==> src/rtl/reg_access_master_pkg.sv <==
`default_nettype none
// ============================================================================
// Module   : reg_access_master_pkg
// Purpose  : Shared definitions for the register access master and the
//            16-bit storage register it drives: FSM state encoding, the
//            default data width and the rw encoding on the register port.
// Revision : 1.0 - initial release
// ============================================================================
package reg_access_master_pkg;

    // Default data width, which matches the storage register.
    localparam int REG_WIDTH = 16;

    // Encoding of the register rw input.
    localparam logic RW_WRITE = 1'b1;
    localparam logic RW_READ  = 1'b0;

    // Transaction sequencer states.
    typedef enum logic [2:0] {
        IDLE = 3'd0,
        WR   = 3'd1,
        RD   = 3'd2,
        CAP  = 3'd3,
        RESP = 3'd4
    } state_t;

endpackage
`default_nettype wire

==> src/rtl/reg_access_master.sv <==
`default_nettype none
// ============================================================================
// Module   : reg_access_master
// Purpose  : Initiator for the 16-bit read/write storage register. It accepts
//            one request at a time (write, read, or write with readback
//            verify), sequences the register's one-cycle write and registered
//            read, and returns a response. It also keeps a count of completed
//            responses and a sticky verify-error flag.
// Ports    : clk, reset            - clock, async active-high reset
//            req_valid/req_ready   - request handshake
//            req_write/req_verify  - request kind
//            req_data              - write data
//            resp_valid/resp_ready - response handshake
//            resp_data/resp_err    - response payload
//            err_sticky            - any verify mismatch since reset
//            txn_count             - completed response handshakes (wraps)
//            reg_rw/reg_ip/reg_op  - storage register interface
// Revision : 1.0 - initial release
// ============================================================================
module reg_access_master
    import reg_access_master_pkg::*;
#(
    parameter int WIDTH = REG_WIDTH,
    parameter int CNT_W = 8
) (
    input  logic             clk,
    input  logic             reset,
    input  logic             req_valid,
    output logic             req_ready,
    input  logic             req_write,
    input  logic             req_verify,
    input  logic [WIDTH-1:0] req_data,
    output logic             resp_valid,
    input  logic             resp_ready,
    output logic [WIDTH-1:0] resp_data,
    output logic             resp_err,
    output logic             err_sticky,
    output logic [CNT_W-1:0] txn_count,
    output logic             reg_rw,
    output logic [WIDTH-1:0] reg_ip,
    input  logic [WIDTH-1:0] reg_op
);

    state_t           state;
    state_t           state_next;

    logic [WIDTH-1:0] lat_data;
    logic             lat_write;
    logic             lat_verify;

    // Verify compare is only meaningful in CAP of a verify transaction.
    logic             mismatch;
    assign mismatch = lat_verify && (reg_op != lat_data);

    // ------------------------------------------------------------------
    // State register
    // ------------------------------------------------------------------
    always_ff @(posedge clk or posedge reset) begin
        if (reset) begin
            state <= IDLE;
        end else begin
            state <= state_next;
        end
    end

    // ------------------------------------------------------------------
    // Next-state and Moore outputs
    // ------------------------------------------------------------------
    always_comb begin
        state_next = state;
        req_ready  = 1'b0;
        resp_valid = 1'b0;
        reg_rw     = RW_READ;
        case (state)
            IDLE: begin
                req_ready = 1'b1;
                if (req_valid) begin
                    state_next = req_write ? WR : RD;
                end
            end
            WR: begin
                reg_rw     = RW_WRITE;
                state_next = lat_verify ? RD : RESP;
            end
            RD: begin
                state_next = CAP;
            end
            CAP: begin
                state_next = RESP;
            end
            RESP: begin
                resp_valid = 1'b1;
                if (resp_ready) begin
                    state_next = IDLE;
                end
            end
            default: begin
                state_next = IDLE;
            end
        endcase
    end

    // ------------------------------------------------------------------
    // Request latch, response payload, counter and sticky error
    // ------------------------------------------------------------------
    always_ff @(posedge clk or posedge reset) begin
        if (reset) begin
            lat_data   <= '0;
            lat_write  <= 1'b0;
            lat_verify <= 1'b0;
            resp_data  <= '0;
            resp_err   <= 1'b0;
            err_sticky <= 1'b0;
            txn_count  <= '0;
        end else begin
            case (state)
                IDLE: begin
                    if (req_valid) begin
                        lat_data   <= req_data;
                        lat_write  <= req_write;
                        // Verify only applies to writes.
                        lat_verify <= req_verify & req_write;
                    end
                end
                WR: begin
                    // A plain write answers with the data it wrote.
                    if (!lat_verify) begin
                        resp_data <= lat_data;
                        resp_err  <= 1'b0;
                    end
                end
                CAP: begin
                    // reg_op now reflects the read issued in RD.
                    resp_data <= reg_op;
                    resp_err  <= mismatch;
                    if (mismatch) begin
                        err_sticky <= 1'b1;
                    end
                end
                RESP: begin
                    if (resp_ready) begin
                        txn_count <= txn_count + CNT_W'(1);
                    end
                end
                default: begin
                end
            endcase
        end
    end

    // The register sees the latched data for the whole transaction.
    assign reg_ip = lat_data;

endmodule
`default_nettype wire
==> config.mk <==
export PLATFORM = asap7
export DESIGN_NAME = reg_access_master
export DESIGN_NICKNAME = d
export VERILOG_FILES = /design/src/rtl/reg_access_master_pkg.sv /design/src/rtl/reg_access_master.sv
export SDC_FILE = /design/constraint.sdc
export NUM_CORES = 1
export LEC_CHECK = 0
export BUFFER_PORTS_ARGS = -buffer_cell BUFx4_ASAP7_75t_R
export CAP_MARGIN = 40
export CORE_MARGIN = 1
export CORE_UTILIZATION = 45
export CORNER = BC
export DETAILED_ROUTE_END_ITERATION = 10
export PLACE_DENSITY_LB_ADDON = 0.08
export SLEW_MARGIN = 20
export SYNTH_ARGS = -nofsm -noshare
export SYNTH_HDL_FRONTEND = slang
export SYNTH_SLANG_ARGS = --single-unit
==> constraint.sdc <==
# times in ps, capacitances in fF
create_clock -name clk -period 160 [get_ports clk]
set_input_delay 24 -clock clk [delete_from_list [all_inputs] [get_ports clk]]
set_output_delay 24 -clock clk [all_outputs]
set_load 2 [all_outputs]
# --- After elaboration in Yosys (flattened, before gate mapping) ---
# Cells that the tools add are included.
totals:
  ram_bits: 0
  wordCells: 37
  mem_count: 0
  reg_bits: 46
  romBits: 0
  input_bits: 38
  output_inout_bits: 45
  latchBits: 0
classes:
  n_mux: 12
  bitwise_logic: 1
  div: 0
  n_reduce_logical: 8
  shift: 0
  eq_ne: 8
  magnitude_cmp: 0
  mul: 0
  add_sub_neg: 1
op_table:
  columns: ["operator", "count"]
  rows:
  - ["$pmux W16 S2", 1]
  - ["$mux W16", 1]
  - ["$ne A16 B16 Y1", 1]
  - ["$pmux W3 S5", 1]
  - ["$reduce_and A2 Y1", 5]
  - ["$mux W3", 3]
  - ["$add A8 B1 Y8 const B", 1]
  - ["$eq A3 B2 Y1 const B", 2]
  - ["$ne A2 B2 Y1 const B", 3]
  - ["$mux W1", 4]
  - ["$eq A3 B1 Y1 const B", 1]
  - ["$eq A3 B3 Y1 const B", 1]
  - ["$logic_not A3 Y1", 1]
  - ["$mux W2", 1]
  - ["$pmux W1 S2", 1]
  - ["$reduce_bool A2 Y1", 1]
  - ["$and A1 B1 Y1", 1]
  - ["$logic_and A1 B1 Y1", 1]

# --- Depth between registers and ports, before layout ---
logic_depth:
  ltp_word: 3
  ltp_mapped: 6
  depth_no_buf: 4

# --- Worst setup path after synthesis ---
# No wires, ideal clock.
synth_timing:
  path_kind: "register -> register"
  start: "register state[1]"
  end: "register resp_data[0]"
  arrival_time_ps: 158.6
  stages_incl_launch_ff: 6
  synth_period_minus_slack_ps: 173.8
  slack_ps: -13.8
  path_buffers: 2
  path_cell_list: "DFFASRHQNx1 -> BUFx3 -> BUFx2 -> OR4x1 -> OA211x2 -> AOI21x1"
synth_via:
  elab_chain_len: 3
  word_cells_on_any_way: 6
  cone_classes: "3 x eq/ne; 1 x mux; 2 x reduce/logical"
synth_lines:
  columns: ["element", "line_no", "rtl"]
  rows:
  - ["start: declaration", "reg_access_master.sv:44", "state_t state;"]
  - ["start signal: assignment", "reg_access_master.sv:62", "state <= state_next;"]
  - ["$eq A3 B1 Y1 or $eq A3 B2 Y1 (tied branches)", "reg_access_master.sv:116", "case (state)"]
  - ["$ne A2 B2 Y1 (no source line) or $reduce_bool A2 Y1 (tied branches)", null, null]
  - ["$reduce_and A2 Y1 (no source line)", null, null]
  - ["end signal: assignment", "reg_access_master.sv:128", "resp_data <= lat_data;"]
  - ["end signal: assignment", "reg_access_master.sv:134", "resp_data <= reg_op;"]
  - ["end: declaration", "reg_access_master.sv:35", "output logic [WIDTH-1:0] resp_data,"]
# Parallel ways exist; a longest one is shown, timed or not.
# A chain may end at the register's enable or synchronous reset.

# --- Worst setup path in the final report ---
layout_timing:
  start: "register state[0]"
  end: "output port reg_rw"
layout_via:
  elab_chain_len: 2
layout_lines:
  columns: ["element", "line_no", "rtl"]
  rows:
  - ["$eq A3 B1 Y1", "reg_access_master.sv:74", "case (state)"]
  - ["$mux W1", "reg_access_master.sv:74", null]
  - ["end: declaration", "reg_access_master.sv:39", "output logic reg_rw,"]
# Every way passes these cells.

==> impl_metrics.py <==
metrics = {
    "outcome": {
        "outcome": "finished with violations",
        "failed_checks": "negative setup slack",
    },
    "power": {
        "pwr-share-clk_pct": 5.7,
        "internal_power_mw": 2.13,
        "p_per_area_mw_per_mm2": 57100,
        "swShare_pct": 35.5,
        "pwr-share-seq_pct": 27.6,
        "power_leakage_nw": 33.7,
        "netSwitchingPower_mw": 1.17,
        "irDropWorstVdd_mv": 13.2,
        "comb_power_share_pct": 66.8,
    },
    "sta": {
        "final.setup.worst_slack_ps": -33.3,
        "tns_ps": -684,
        "finalCritPeriodShare_pct": 121,
        "slew-limit-headroom_pct": 67.3,
        "rsz0062_at_grt": "true",
        "skew_ps": 3.57,
        "hold_violations": 0,
        "worstMarginPinSlew_ps": 105,
        "max_freq_ghz": 5.17,
        "finalCriticalPeriod_ps": 193,
        "setup_violations": 30,
        "slew_violations": 0,
    },
    "final_layout": {
        "syn2layout_area_growth_pct": 55.6,
        "drive_above_1_share_pct": 54.6,
        "nets": 509,
        "fin_area_um2": 57.7,
        "antennaDiodeCount": 0,
        "final_cells": 537,
    },
    "route": {
        "routed_wl_um": 885,
        "wl_per_cell_um": 1.65,
        "viasPerCell": 5.87,
        "m2_length_um": 338,
        "drt_iter0_markers": 100,
        "wl_m4_um": 114,
        "first_pass_iters": 4,
        "num_vias": 3154,
        "ant_nets": 0,
        "route.detailed.drc": 0,
        "routed-wl-m3_um": 388,
    },
    "worst_setup_path": {
        "cp_cell_sequence": "BUFx3, INVx2, BUFx6f, BUFx6f, AND3x1, BUFx4f",
        "cp_max_fo": 2,
        "cp_slowest_cell": "DFFASRHQNx1",
        "path_class": "register to primary output",
        "max_stage_delay_ps": 48,
        "cpMostUsedCell": "BUFx6f",
        "endpoint_kind": "primary output",
        "cp-start-kind": "register",
        "path_delay_family": "buffers and inverters",
        "path_buf_inv": 5,
        "arrival_ps": 169,
        "cp.required_ps": 136,
    },
    "job": {
        "drv_cap": 0,
    },
    "synth": {
        "yosysWarnings": 1,
        "yosys.cell_count.top_type": "INVx1",
        "synth.area.top_cells": "DFFASRHQNx1 47%, XNOR2x2 9.5%, INVx1 7.4%",
        "ys.flop_type": "DFFASRHQNx1",
        "synth_cells": 265,
        "netlist_area_um2": 37.1,
        "syn_avg_cell_area_um2": 0.140,
        "synthArstFlopShare_pct": 100,
        "synth_top_area_share_pct": 47.0,
        "ys_ff_latch": 46,
        "ys_top_cells_by_count": "63 x INVx1, 46 x DFFASRHQNx1, 24 x AO21x1, 23 x OR4x1, 22 x XNOR2x2",
        "ys_types": 23,
        "yosysSeqAreaShare_pct": 47.0,
        "yosysTopAreaCell": "DFFASRHQNx1",
    },
    "grt": {
        "grt_pass1_wl_mm": 1.33,
        "grt_pass1_vias": 2701,
        "grt_max_degree": 47,
        "track_usage_pct": 8.46,
        "overflow": 0,
    },
    "floorplan": {
        "initial_core_util_pct": 46.2,
        "dieArea_um2": 123,
        "coreArea_um2": 80.4,
        "fp.dieW_um": 11.1,
        "rows": 33,
        "die_h_um": 11.1,
        "io_pins": 83,
    },
    "clock_network": {
        "clk_latency_ps": 40,
        "cts_tree": "done",
        "cts_buffer_depth": 2,
        "clkTransAtPathRegs_ps": 28,
        "cts_root_buf": "BUFx2",
        "cts.sinks": 46,
        "cts-htree-levels": 2,
        "numCtsBuffers": 5,
    },
    "place": {
        "placed_area_um2": 51.6,
        "hpwl_um": 657,
        "io_buffers": 82,
        "gp_congestion": 0.569,
        "dpl.cell_count": 480,
    },
    "min_path": {
        "hold_path_class": "primary input to register",
    },
}
## cell families (layout without fill, tap and decap cells)
group                  after synthesis  in the layout  share of synthesized area [%]
buffers and inverters               79            240                           10.8
AO/OA/AOI/OAI                       73             73                           20.4
flip-flops                          46             46                           47.0
AND/OR/NAND/NOR                     42             42                           11.1
XOR/XNOR                            24             24                           10.5
other                                1             46                          0.118
## final timing paths
path / from / slack (ps) / cells past startpoint / end
min in group asynchronous: reset / 16 / 3 / txn_count[2]
worst max register to register: state[0] / -29 / 9 / resp_data[9]
max in group asynchronous: reset / 117 / 3 / resp_data[11]
worst min-delay path: resp_ready / 7 / 3 / state[2]
worst max-delay path: state[0] / -33 / 6 / reg_rw
worst min register to register: resp_data[8] / 40 / 1 / resp_data[8]
## flip-flops by register name, indices dropped and copies added, names as in the netlist
register,count
err_sticky,1
reg_ip,16
txn_count,8
resp_err,1
lat_verify,1
resp_data,16
state,3
## layout make-up
cell class / count / area, um^2
clock buffer: 7 / 0.510
fill: 423 / 22.6
inverter: 64 / 3.13
multi-input combinational: 139 / 16.0
sequential: 46 / 17.4
tap: 66 / 1.92
tie: 46 / 2.01
timing repair buffer: 169 / 16.7
## power groups by stage
stage / Combinational [mW] / Sequential (mW) / Clock (mW)
final: 2.20 / 0.909 / 0.187
after global routing: 2.28 / 0.925 / 0.203
after CTS: 1.94 / 0.912 / 0.191
after detailed placement: 1.82 / 0.939 / 0
after global placement: 1.81 / 0.935 / 0
after floorplan: 1.15 / 0.931 / 0
## repair_timing
item,4_1_cts,5_1_grt
setup endpoints to repair,45,45
resized for setup,16,42
pin swaps,7,23
hold endpoints to repair,5,11
cloned,1,2
setup buffers,9,22
hold buffers,5,11
## metal layers
metal	GRT usage [%]	vias to the layer above	part of all wire [%]
M7	0	-	0
M6	0	0	0
M5	3.07	0	4.9
M4	3.48	52	13
M3	14.2	253	44
M2	21.3	1620	38
M1	-	1229	-
## worst reg2reg max path: cells and delay by family, from the launching register on
kind | cells | stage delay [ps]
compound gates | 2 | 31
flops | 1 | 48
buf+inv | 6 | 77
simple gates | 1 | 22
## placed cells by master, fill, tap and decap left out, types with 17 or more instances in the layout
master       instances
BUFx4               69
BUFx3               58
DFFASRHQNx1         46
TIEHIx1             46
INVx1               45
AO21x1              24
OR4x1               23
BUFx2               23
XNOR2x2             22
INVx2               17
OA211x2             17
## per-stage QoR
stage,hold WS [ps],setup WS [ps],utilization (%),total power [mW]
floorplan,28.9,-12.8,-,2.08
global route,4.75,-40.4,71.8,3.41
detailed placement,39.5,-13.0,64.3,2.76
finish,7.31,-33.3,71.8,3.30
CTS,0.0261,-32.6,67.0,3.05
global placement,39.5,-10.2,64.3,2.75
Power figures use the tool's default switching activity.
